`src/rtl/hls_snn_izikevich_hls_deadlock_monitor_param.sv`:
```
// hls_snn_izikevich_hls_deadlock_monitor_param
//
// Deadlock monitor for one level of the HLS SNN dataflow hierarchy. It merges
// the AXIS channel block flags, the block outputs of child monitors and the
// instance idle flags into one blocking condition. block is raised only after
// that condition has held for THRESH consecutive clock edges.
//
// It also reports:
//   - the lowest contributing AXIS channel at the moment block is entered;
//   - a saturating count of how many times block has been entered.
//
// Build option:
//   DEADLOCK_MON_STICKY_EN - when defined, BLOCKED latches. Only clear or reset
//                            can leave it, so at most one event is counted per
//                            clear.
//
// State table:
//   state      | meaning
//   ST_IDLE    | no blocking condition observed
//   ST_ARMING  | blocking condition seen; persistence count running
//   ST_BLOCKED | condition persisted THRESH edges; block asserted

module hls_snn_izikevich_hls_deadlock_monitor_param #(
    parameter int                         N_AXIS   = 6,
    parameter int                         N_INST   = 4,
    parameter int                         N_GRP    = 2,
    parameter logic [N_AXIS-1:0]          CUR_MASK = 6'b000001,
    parameter logic [N_GRP*N_AXIS-1:0]    GRP_MASK = 12'b111100_000010,
    parameter int                         THRESH   = 4,
    parameter int                         CNT_W    = 8,
    parameter int                         IDX_W    = 3
) (
    input  logic              clock,
    input  logic              reset,
    input  logic [N_AXIS-1:0] axis_block_sigs,
    input  logic [N_INST-1:0] inst_idle_sigs,
    input  logic [N_GRP-1:0]  inst_block_sigs,
    input  logic              clear,
    output logic              block,
    output logic              block_pending,
    output logic [IDX_W-1:0]  blocker_idx,
    output logic [CNT_W-1:0]  event_count
);

    localparam logic [1:0] ST_IDLE    = 2'd0;
    localparam logic [1:0] ST_ARMING  = 2'd1;
    localparam logic [1:0] ST_BLOCKED = 2'd2;

    // Count value held on the edge that completes persistence.
    localparam logic [CNT_W-1:0] CNT_LAST = CNT_W'(THRESH - 1);
    localparam logic [CNT_W-1:0] CNT_ONE  = CNT_W'(1);

    logic [1:0]        state_q, state_d;
    logic [CNT_W-1:0]  cnt_q,   cnt_d;
    logic [IDX_W-1:0]  idx_q,   idx_d;
    logic [CNT_W-1:0]  evt_q,   evt_d;

    logic [N_AXIS-1:0] contrib;
    logic              raw;
    logic [IDX_W-1:0]  lowest_idx;
    logic              enter_blocked;

    // Channels owned here count directly. A channel owned by a child counts
    // only while that child reports block.
    always_comb begin
        contrib = axis_block_sigs & CUR_MASK;
        for (int g = 0; g < N_GRP; g++) begin
            contrib = contrib
                    | ({N_AXIS{inst_block_sigs[g]}}
                       & axis_block_sigs
                       & GRP_MASK[g*N_AXIS +: N_AXIS]);
        end
    end

    // A design whose instances are all idle has simply finished, so it is
    // never reported as deadlocked.
    assign raw = (|contrib) & ~(&inst_idle_sigs);

    // Priority encoder: lowest set bit of contrib wins.
    always_comb begin
        lowest_idx = '0;
        for (int i = N_AXIS - 1; i >= 0; i--) begin
            if (contrib[i]) begin
                lowest_idx = IDX_W'(i);
            end
        end
    end

    // Next-state logic for the persistence FSM.
    always_comb begin
        state_d       = state_q;
        cnt_d         = cnt_q;
        enter_blocked = 1'b0;
        case (state_q)
            ST_IDLE: begin
                if (raw) begin
                    cnt_d = CNT_ONE;
                    if (THRESH == 1) begin
                        state_d       = ST_BLOCKED;
                        enter_blocked = 1'b1;
                    end else begin
                        state_d = ST_ARMING;
                    end
                end
            end
            ST_ARMING: begin
                if (!raw) begin
                    // One quiet cycle restarts persistence from zero.
                    state_d = ST_IDLE;
                    cnt_d   = '0;
                end else if (cnt_q == CNT_LAST) begin
                    state_d       = ST_BLOCKED;
                    enter_blocked = 1'b1;
                end else begin
                    cnt_d = cnt_q + CNT_ONE;
                end
            end
            ST_BLOCKED: begin
`ifdef DEADLOCK_MON_STICKY_EN
                // Latched. Only clear or reset leaves this state.
                state_d = ST_BLOCKED;
`else
                if (!raw) begin
                    state_d = ST_IDLE;
                    cnt_d   = '0;
                end
`endif
            end
            default: begin
                state_d = ST_IDLE;
                cnt_d   = '0;
            end
        endcase
    end

    // Capture the blocker index and bump the event count on entry to BLOCKED.
    always_comb begin
        idx_d = idx_q;
        evt_d = evt_q;
        if (enter_blocked) begin
            idx_d = lowest_idx;
            if (evt_q != {CNT_W{1'b1}}) begin
                evt_d = evt_q + CNT_ONE;
            end
        end
    end

    // State registers. Reset takes priority over clear, and clear over the FSM.
    always_ff @(posedge clock) begin
        if (!reset) begin
            state_q <= ST_IDLE;
            cnt_q   <= '0;
            idx_q   <= '0;
            evt_q   <= '0;
        end else if (clear) begin
            state_q <= ST_IDLE;
            cnt_q   <= '0;
            idx_q   <= '0;
            evt_q   <= '0;
        end else begin
            state_q <= state_d;
            cnt_q   <= cnt_d;
            idx_q   <= idx_d;
            evt_q   <= evt_d;
        end
    end

    assign block         = (state_q == ST_BLOCKED);
    assign block_pending = (state_q == ST_ARMING);
    assign blocker_idx   = idx_q;
    assign event_count   = evt_q;

endmodule

```
`config.mk`:
```
export PLATFORM = ihp-sg13g2
export DESIGN_NAME = hls_snn_izikevich_hls_deadlock_monitor_param
export DESIGN_NICKNAME = d
export VERILOG_FILES = /design/src/rtl/hls_snn_izikevich_hls_deadlock_monitor_param.sv
export SDC_FILE = /design/constraint.sdc
export NUM_CORES = 1
export LEC_CHECK = 0
export ABC_AREA = 1
export BUFFER_PORTS_ARGS = -buffer_cell sg13g2_buf_2
export CORE_AREA = 18 18 84 87
export CTS_BUF_LIST = sg13g2_buf_8 sg13g2_buf_16
export DETAILED_ROUTE_END_ITERATION = 12
export DIE_AREA = 0 0 102 105
export HOLD_SLACK_MARGIN = 0.1
export PLACE_DENSITY = 0.87
export SKIP_CTS_REPAIR_TIMING = 1
export SYNTH_ARGS = -nofsm -noshare
export SYNTH_HDL_FRONTEND = slang
export SYNTH_SLANG_ARGS = --single-unit
```
`constraint.sdc`:
```
create_clock -name clock -period 1.3 [get_ports clock]
set_input_delay 0.195 -clock clock [delete_from_list [all_inputs] [get_ports clock]]
set_output_delay 0.195 -clock clock [all_outputs]
set_load 0.03 [all_outputs]
```
### Word level (Yosys, flattened, before mapping)

Index checks and enable logic that the tools add are counted.

* bits of input ports: 15
* register bits: 21
* logic and storage cells: 47
* output and inout port bits: 13

* equal/unequal tests: 8
* add/subtract/negate cells: 2
* bitwise logic cells: 7
* multiplexer cells: 19
* reduce and logical (&&, ||, !) cells: 7

Operator list (number)
* $mux W8: 4
* $pmux W8 S3: 1
* $mux W3: 6
* $add A8 B1 Y8 const B: 2
* $eq A8 B2 Y1 const B: 1
* $mux W2: 4
* $ne A8 B8 Y1 const B: 1
* $and A6 B6 Y6: 1
* $or A2 B6 Y6: 1
* $pmux W2 S3: 1
* $reduce_and A3 Y1: 2
* $reduce_or A6 Y1: 1
* $ne A2 B2 Y1 const B: 2
* $reduce_and A4 Y1: 1
* $mux W1: 3
* $ne A3 B2 Y1 const B: 1
* $ne A3 B3 Y1 const B: 1
* $and A2 B2 Y2: 1
* $eq A2 B1 Y1 const B: 1
* $eq A2 B2 Y1 const B: 1
* $logic_not A2 Y1: 1
* $not A1 Y1: 2
* $or A1 B2 Y2: 1
* $reduce_and A2 Y1: 1
* other kinds (2): 2

### Depth between registers and ports, before layout

Gate-level depths: netlist of run 1.

* depth in word-level cells: 9
* gate-level depth with buffers: 11
* gate-level depth less buffers: 11

### Worst setup path after synthesis of run 1

Ideal clock, no wire load.

* path type: register to register
* start: reg state_q[0]
* end: reg evt_q[0], in the netlist event_count[0]
* period minus slack after synthesis: 1.229 ns
* required time: 1.175 ns
* setup slack: 0.071 ns
* cell stages (with the launch flop): 7
* data arrival time: 1.103 ns
* cells stage by stage: dfrbpq_1 -> inv_1 -> nor2_1 -> nand4_1 -> nor2b_2 -> nor2_1 -> nor3_2

* cells in the longest elaborated chain, start to end: 3

RTL lines
* from (decl): RTL line 53 `logic [1:0] state_q, state_d;`
* from (signal assigned): RTL line 161 `state_q <= state_d;`
* $eq A2 B1 Y1
* net block_pending: RTL line 40 `output logic block_pending,`
* $mux W1: RTL line 94 `case (state_q)`
* $reduce_and A2 Y1 (no source line)
* to (signal assigned): RTL line 164 `evt_q <= evt_d;`
* to (decl): RTL line 56 `logic [CNT_W-1:0] evt_q, evt_d;`

The timed path passes the listed nets, and every way through them passes these cells.
A chain may end at the register's enable or synchronous reset.

### Worst setup path in the final report of run 1

* start: reg cnt_q[0]
* end: reg cnt_q[5]

* cells in the longest elaborated chain, start to end: 4
* elaborated cells between the ends (all ways): 7
* those cells by class: add/sub (1); eq/ne (2); mux (3); reduce/logical (1)

RTL lines
* from (decl): RTL line 54 `logic [CNT_W-1:0] cnt_q, cnt_d;`
* from (signal assigned): RTL line 162 `cnt_q <= cnt_d;`
* $add A8 B1 Y8: RTL line 115 `cnt_d = cnt_q + CNT_ONE;`
* $mux W8: RTL line 111 `end else if (cnt_q == CNT_LAST) begin`
* $mux W8: RTL line 107 `if (!raw) begin`
* $pmux W8 S3: RTL line 94

Several ways; a longest one is shown, not always the timed one. The select of a mux whose other input is x is not followed.

==> results of run 1 <==
cells in the mapped netlist:
cell type  instances
buf_1              2
xor2_1             2
nor2b_2            3
nor3_2             1
nand2_1           40
nand2_2            4
nor3_1             4
o21ai_1            7
nand3_1           13
a21oi_1           18
dfrbpq_1          21
nand2b_2           1
nor2_1            20
xnor2_1            4
inv_2              1
nand4_1            2
inv_1             19
nor2_2             1
nor2b_1            8
tiehi              1
nand2b_1           1
kinds of logic (layout without fill, tap and decap cells):
family                    count (synthesis)  in the layout  synth area share
AOI/OAI and AO/OA                        25             25            0.0990
buffers and inverters                    22             65            0.0546
and+or+nand+nor                          98             98             0.356
xor gates and xnor gates                  6              6            0.0380
other                                     1             21           0.00317
DFF                                      21             21             0.449
flip-flops by register name, indices dropped and copies added, names as in the netlist:
name         count
blocker_idx      3
cnt_q            8
event_count      8
state_q          2
report_power, final:
group | internal, µW | switching (µW)
sequential | 880 | 2.81
clock | 290 | 169
combinational | 30.3 | 43.8
total | 1200 | 215
critical path, delay by kind of cell, from the launching register on:
kind | cells | cell delay, ns
flip-flops | 1 | 0.23
AO/OA/AOI/OAI | 1 | 0.08
buffers and inverters | 3 | 0.28
AND/OR/NAND/NOR | 6 | 0.47
layer usage:
layer / up-vias / GRT usage
Metal3: 26 / 0.0752
Metal4: 0 / 0.000944
Metal5: - / 0
Metal2: 476 / 0.172
Metal1: 671 / -
layout make-up:
class                   count  area, µm²  area share
clock buffers               5        118      0.0404
clock inverters             3       16.3     0.00560
inverters                  20        111      0.0379
multi-input cells         129       1150       0.394
flip-flops and latches     21       1030       0.353
tie cells                  21        152      0.0522
repair buffers             37        343       0.118
through the flow:
stage                     hold slack [ns]  utilization  setup TNS [ns]
after floorplan                     0.290            -               0
after global placement              0.277        0.611               0
after detailed placement            0.280        0.611               0
after CTS                           0.289        0.641               0
after global routing                0.306        0.652        -0.00736
final                               0.288        0.652               0
worst paths after layout:
path / startpoint / end / slack (ns)
worst min-delay path: blocker_idx[1] / blocker_idx[1] / 0.29
worst max register to register: cnt_q[0] / cnt_q[5] / 0.11
worst max-delay path: cnt_q[0] / cnt_q[5] / 0.11
worst min register to register: blocker_idx[1] / blocker_idx[1] / 0.29
==> key figures, run 1 <==
Floorplan
  • Die Height: 105 µm
  • CORE AREA: around 0.0045 mm²
  • # Taps: 0
  • Cell Rows: 18
  • DIE AREA: 0.0107 mm²
  • Initial Util: 0.512
  • Chip width: 102 µm
  • I/O Pins: 28

Pwr
  • Final Power: 1420 µW
  • LEAKAGE: 0.108 µW
  • Maximum vdd drop: ~0.0066 V
  • P per Cell Area: a little under 500 mW/mm²

Worst setup path
  • Crit path launch type: flip-flop
  • Crit path DAT: 1.20 ns
  • Cell Chain, Critical Path: nand2_2 > inv_2 > nand2_2 > nor2_2 > nand4_1 > buf_2 > nand2_2 > buf_4 > nand2_1 > a21oi_1
  • Critical path type: flip-flop to flip-flop
  • Critical Path End Type: flip-flop
  • Crit-path max FO: 6
  • R2R cell count: 10
  • Worst path required time: 1.31 ns
  • CP max stage delay: 0.23 ns
  • Slowest library cell on the worst path: dfrbpq_1
  • Cell mode on critical path: nand2_2

Finish
  • Post-layout instance area: 0.00292 mm²
  • Fill count: around 250
  • Fraction of layout instances using a drive strength above 1: 0.212
  • Most frequent cells in the layout: nand2_1, buf_2, inv_1
  • Non-filler cells, final: 236
  • Area grow syn2layout: 27.3%
  • Layout Nets: 250
  • Antenna diodes: 0
  • Most common cell after layout, fill and taps aside: nand2_1

Yosys
  • Synth unique cells: 21
  • Mapped cell area: 0.00229 mm²
  • Post-synth top area share: 0.449
  • Count of warnings emitted by yosys: 1
  • Seq/Total Area, Yosys: 0.449
  • FF+latch count, synth: 21
  • Area contributors post-synth: dfrbpq_1, nand2_1, a21oi_1
  • Mapped Cells: between 150 and 200
  • Leading area contributor after synthesis: dfrbpq_1
  • Syn_area_per_cell: 13.2 µm²

Detailed routing
  • Metal4 WL post-DR: 99 µm
  • DR WL Metal3: between 1000 and 1500 µm
  • Post-DRT Antenna Nets: 0
  • Final WL: 4170 µm
  • Post-route DRC violation count: 0
  • 1st-pass router iterations: 4
  • Metal2 Routed Length: 2640 µm
  • Via Count: 1173
  • First DRT Iteration DRCs: 105
  • Average routed wire per standard cell: 17.6 µm
  • Routed vias/inst: slightly below 5
  • Uppermost routed layer: Metal4

Clock network
  • CTS max path bufs: 2
  • Root Buffer Master: buf_8
  • Clk sinks: 21
  • CTS buffer count: 5
  • Reg clk slew, reported paths: 0.03 ns
  • H-tree depth: 2
  • Clk Latency, worst-skew pair: 0.14 ns
  • CTS tree: done

Placement
  • Pre-CTS setup slack: a little under 0.08 ns
  • Placed instance area: ~0.0027 mm²
  • Inst Count DP: 226
  • Post-DP HPWL: 3210 µm
  • Port bufs: 27
  • GPL Wtd Cong: 0.470

STA
  • Final setup viols: 0
  • Max-fanout violation count: 0
  • Clock skew: 0.000805 ns
  • Hold Fails Final Rpt: 0
  • Fmax: 843 MHz
  • Max-slew violations: 0
  • Setup WS post-layout: 0.113 ns
  • Slew headroom: 0.911
  • Post-layout min period: 1.19 ns
  • Fin crit share: 0.913
  • Slew of the pin with the lowest slew margin: 0.223 ns

GRT
  • GRT Util Overall: 0.0581
  • Vias in the first global route: 1161
  • Total grt overflow: 0
  • Initial antenna violation count: 0
  • Largest net degree at the start of global routing: 9
  • First-pass GRT wire length: slightly below 7000 µm

Run
  • Max-cap viol count: 0

Worst hold path
  • Hold/Removal Path Class: flip-flop to flip-flop
  • Hold path cells: 2

Run status
  • Status: finished clean
Power figures use the tool's default switching activity.
==> run 2, diff against run 1 <==
- CORE_AREA: 18 18 84 87 -> 18 18 87 90
- DIE_AREA: 0 0 102 105 -> 0 0 105 108
- PLACE_DENSITY: 0.87 -> 0.81
==> run 2 against run 1 <==
Compared with the run above:
- maximum frequency rose by 1.2%
- largest cell class unchanged
- worst hold slack improved by 0.0020 ns
- largest power group unchanged
- utilization shrank 2.2 points
==> key figures, run 2 (synthesized netlist as in run 1, its figures left out) <==
STA
  • Clock skew: 0.00353 ns
  • Max-slew violations: 0
  • Slew of the pin with the lowest slew margin: 0.290 ns
  • Fmax: ~850 MHz
  • Worst hold margin: 0.290 ns
  • Max-fanout violation count: 0
  • Post-layout min period: 1.17 ns
  • Slew headroom: 0.884
  • Hold Fails Final Rpt: 0
  • Fin crit share: 0.902
  • Setup WS post-layout: roughly 0.13 ns
  • Final setup viols: 0

Detailed routing
  • Via Count: approximately 1200
  • DR WL Metal3: 1660 µm
  • Metal2 Routed Length: 2610 µm
  • Final WL: 4420 µm
  • Routed vias/inst: 5.07
  • Metal4 WL post-DR: 139 µm
  • First DRT Iteration DRCs: 94
  • Post-DRT Antenna Nets: 0
  • Average routed wire per standard cell: between 15 and 20 µm
  • Uppermost routed layer: Metal4
  • 1st-pass router iterations: 4
  • Post-route DRC violation count: 0

Pwr
  • Share of total power in combinational logic: 0.051
  • P per Cell Area: 484 mW/mm²
  • Maximum vdd drop: 0.00788 V
  • Sw Pwr: roughly 230 µW
  • LEAKAGE: 0.117 µW
  • Clk pwr share: 0.329
  • Power share of the sequential group: 0.619
  • Switching Share: 0.158
  • Internal Pwr Total: 1200 µW

Clock network
  • CTS max path bufs: 2
  • CTS buffer count: 5
  • Clk Latency, worst-skew pair: between 0.1 and 0.15 ns
  • CTS tree: done
  • Clk sinks: 21
  • H-tree depth: 2
  • Root Buffer Master: buf_8
  • Reg clk slew, reported paths: 0.03 ns

Worst setup path
  • R2R Setup Slk: 0.13 ns
  • Worst path required time: 1.32 ns
  • Reg2reg start: cnt_q[0]
  • Crit path DAT: 1.20 ns
  • R2R cell count: 10
  • Critical path type: flip-flop to flip-flop
  • Worst R2R End: cnt_q[7]
  • Crit-path max FO: 5
  • Crit path launch type: flip-flop
  • Critical Path End Type: flip-flop

Placement
  • Port bufs: 27
  • Post-DP HPWL: 3270 µm
  • GPL Wtd Cong: between 0.4 and 0.5
  • Pre-CTS setup slack: between 0.06 and 0.07 ns

Finish
  • Fraction of layout instances using a drive strength above 1: 0.233
  • Antenna diodes: 0
  • Most frequent cells in the layout: nand2_1, buf_2, inv_1
  • Sequential cell area: between 0.001 and 0.0015 mm²
  • Multi-input gate area: 0.00116 mm²
  • Most common cell after layout, fill and taps aside: nand2_1
  • Fill count: 274
  • Layout Nets: 254
  • Area grow syn2layout: 28.4%

Floorplan
  • # Taps: 0
  • Initial Util: 0.491
  • CORE AREA: around 0.0047 mm²
  • Cell Rows: 18
  • I/O Pins: 28
  • Die Height: 108 µm
  • DIE AREA: between 0.01 and 0.015 mm²
  • Chip width: 105 µm

GRT
  • Largest net degree at the start of global routing: 9
  • First-pass GRT wire length: approximately 7000 µm
  • GRT Util Overall: 0.0546
  • Vias in the first global route: 1191
  • Total grt overflow: 0
  • Initial antenna violation count: 0

Worst hold path
  • Min-Delay Endpoint: blocker_idx[0]
  • Hold wc startpoint: blocker_idx[0]
  • Hold/Removal Path Class: flip-flop to flip-flop
  • Hold path cells: 2

Run
  • Max-cap viol count: 0

Run status
  • Status: finished clean
[run 2: worst max-delay path by stage]
stage	startpoint	endpoint	slack (ns)
2_1_floorplan	state_q[0]	event_count[0]	0.07
3_3_place_gp	axis_block_sigs[1]	cnt_q[5]	0.11
3_5_place_dp	axis_block_sigs[1]	cnt_q[1]	0.06
4_1_cts	event_count[0]	event_count[3]	0.07
5_1_grt	cnt_q[0]	event_count[6]	-0.01
6_report	cnt_q[0]	cnt_q[7]	0.13
[run 2: per-stage QoR]
step | power, µW | util | cell area, µm² | TNS [ns] | std cells
final | 1430 | 0.630 | 2940 | 0 | 240
after global routing | 1470 | 0.630 | 2940 | -0.0247 | 240
after CTS | 1430 | 0.611 | 2850 | 0 | 233
after detailed placement | 961 | 0.582 | 2720 | 0 | 225
after global placement | 960 | 0.582 | 2720 | 0 | 225
after floorplan | 933 | - | 2440 | 0 | 193
[run 2: layout make-up]
cell class / count / area share
sequential: 21 / 0.351
timing repair buffer: 41 / 0.119
tie: 21 / 0.0518
inverter: 20 / 0.0376
clock buffer: 5 / 0.0401
multi-input combinational: 129 / 0.395
clock inverter: 3 / 0.00555
[run 2: routing by layer]
layer	track usage	vias to the layer above
Metal5	0	-
Metal4	0	0
Metal3	0.0807	20
Metal2	0.144	517
Metal1	-	679
[run 2: worst max-delay path, stage by stage, from the launching register on]
cell      delay (ns)
dfrbpq_2        0.20
nand2_2         0.09
buf_1           0.09
nor3_1          0.19
nand2_2         0.12
nor2_1          0.09
nand2_1         0.08
nand2_1         0.04
nand2_1         0.05
nand2_1         0.03
a21oi_1         0.06
[run 2: power groups by stage]
stage	logic, µW	clock network [µW]	registers, µW
3_3_place_gp	70.4	0	890
6_report	73.2	469	883
5_1_grt	81.9	506	883
4_1_cts	71.4	477	882
2_1_floorplan	44.0	0	889
3_5_place_dp	70.8	0	890
==> run 3, diff against run 2 <==
- CORE_AREA: 18 18 87 90 -> 22 22 91 94
- DIE_AREA: 0 0 105 108 -> 0 0 113 116
==> run 3 against run 2 <==
Compared with the run above:
- die area up 16%
- non-clock buffer count decreased by 6
- cell count is 2.5% lower
- critical path depth is 3 lower
- via count down 5.0%
- sequential cell count unchanged
- final area fell by 2.2%
- wire length is 7.2% lower
- largest power group unchanged
- highest routed layer unchanged
==> key figures, run 3 (synthesized netlist as in run 1, its figures left out) <==
Placement
  • Post-DP HPWL: around 3300 µm
  • GPL Wtd Cong: a little under 0.5
  • Port bufs: 27

GRT
  • Largest net degree at the start of global routing: 9
  • First-pass GRT wire length: 6750 µm
  • Initial antenna violation count: 0
  • GRT Util Overall: 0.0463
  • Total grt overflow: 0
  • Vias in the first global route: 1186

Worst setup path
  • Crit path DAT: 1.16 ns
  • Worst path required time: 1.33 ns
  • Critical path type: flip-flop to flip-flop
  • Critical Path End Type: flip-flop
  • Crit-path max FO: 4
  • Crit path launch type: flip-flop

STA
  • Fmax: approximately 880 MHz
  • Max-fanout violation count: 0
  • Slew headroom: 0.886
  • Slew of the pin with the lowest slew margin: between 0.2 and 0.3 ns
  • Clock skew: ~0.0025 ns
  • Setup TNS: 0 ns
  • Hold Fails Final Rpt: 0
  • Fin crit share: 0.876
  • Post-layout min period: approximately 1.1 ns
  • Unrepaired setup endpoints after global routing: false
  • Final setup viols: 0
  • Max-slew violations: 0

Detailed routing
  • Routed vias/inst: between 4 and 5
  • Post-DRT Antenna Nets: 0
  • Average routed wire per standard cell: 17.5 µm
  • Final WL: between 4000 and 5000 µm
  • First DRT Iteration DRCs: 44
  • Post-route DRC violation count: 0
  • Via Count: 1155
  • 1st-pass router iterations: 4

Worst hold path
  • Hold/Removal Path Class: flip-flop to flip-flop

Finish
  • Most common cell after layout, fill and taps aside: nand2_1
  • Antenna diodes: 0
  • Fill count: around 270
  • Layout Nets: 248
  • Fraction of layout instances using a drive strength above 1: 0.205
  • Util after Layout: 0.617
  • Area grow syn2layout: 25.7%
  • Multi-input gate area: 0.00114 mm²
  • Most frequent cells in the layout: nand2_1, buf_2, inv_1
  • Sequential cell area: 0.00103 mm²

Pwr
  • LEAKAGE: 0.121 µW
  • Maximum vdd drop: 0.00878 V
  • P per Cell Area: 491 mW/mm²

Floorplan
  • # Taps: 0
  • Die Height: approximately 120 µm
  • DIE AREA: 0.0131 mm²
  • Chip width: around 110 µm
  • I/O Pins: 28
  • Cell Rows: 18
  • Initial Util: 0.491
  • CORE AREA: 0.00467 mm²

Clock network
  • H-tree depth: 2
  • CTS max path bufs: 2
  • Clk sinks: 21
  • Root Buffer Master: buf_8
  • Clk Latency, worst-skew pair: 0.14 ns
  • Reg clk slew, reported paths: about 0.03 ns
  • CTS buffer count: 5
  • CTS tree: done

Run status
  • Status: finished clean

Run
  • Max-cap viol count: 0
run 3: cell count changes in the layout (fill, tap and decap cells not counted), sizes merged:
cell  delta
buf      -6
run 3: report_power, final:
part           internal [µW]  switching, µW  total [µW]
clock                    290            169         460
combinational           28.5           44.4        73.0
sequential               880           2.75         882
total                   1200            217        1420
run 3: layout make-up:
class	count	area share
flip-flops and latches	21	0.357
inverters	20	0.0384
clock buffers	5	0.0410
clock inverters	3	0.00567
multi-input cells	129	0.396
repair buffers	35	0.108
tie cells	21	0.0529
run 3: through the flow:
| step | instances | setup WS [ns] | hold WS [ns] | power [µW] | area [µm²] |
|---|---|---|---|---|---|
| finish | 234 | 0.162 | 0.284 | 1420 | 2880 |
| global route | 234 | 0.0211 | 0.303 | 1470 | 2880 |
| CTS | 233 | 0.0717 | 0.286 | 1430 | 2850 |
| detailed placement | 225 | 0.0626 | 0.281 | 961 | 2720 |
| global placement | 225 | 0.0763 | 0.280 | 961 | 2720 |
| floorplan | 193 | 0.0713 | 0.290 | 933 | 2440 |
run 3: final timing paths:
kind / startpoint / end / slack (ns) / depth (start not counted)
setup reg to reg: cnt_q[0] / event_count[4] / 0.16 / 7
hold / removal: blocker_idx[2] / blocker_idx[2] / 0.28 / 2
hold reg to reg: blocker_idx[2] / blocker_idx[2] / 0.28 / 2
setup / recovery: cnt_q[0] / event_count[4] / 0.16 / 7
run 3: metal layers:
metal | track usage | routed length (µm) | part of all wire | up-vias
Metal1 | - | - | - | 666
Metal2 | 0.123 | 2460 | 0.60 | 474
Metal3 | 0.0682 | 1590 | 0.39 | 15
Metal4 | 0 | 49 | 0.012 | 0
Metal5 | 0 | 0 | 0 | -
run 3: worst max-delay path: stages (launching register included):
cell and delay [ns]:
dfrbpq_1 0.23, nand2_2 0.08, buf_1 0.11, nor3_1 0.21
nor2b_1 0.21, nand3_1 0.10, nand2_1 0.05, nor2_1 0.04
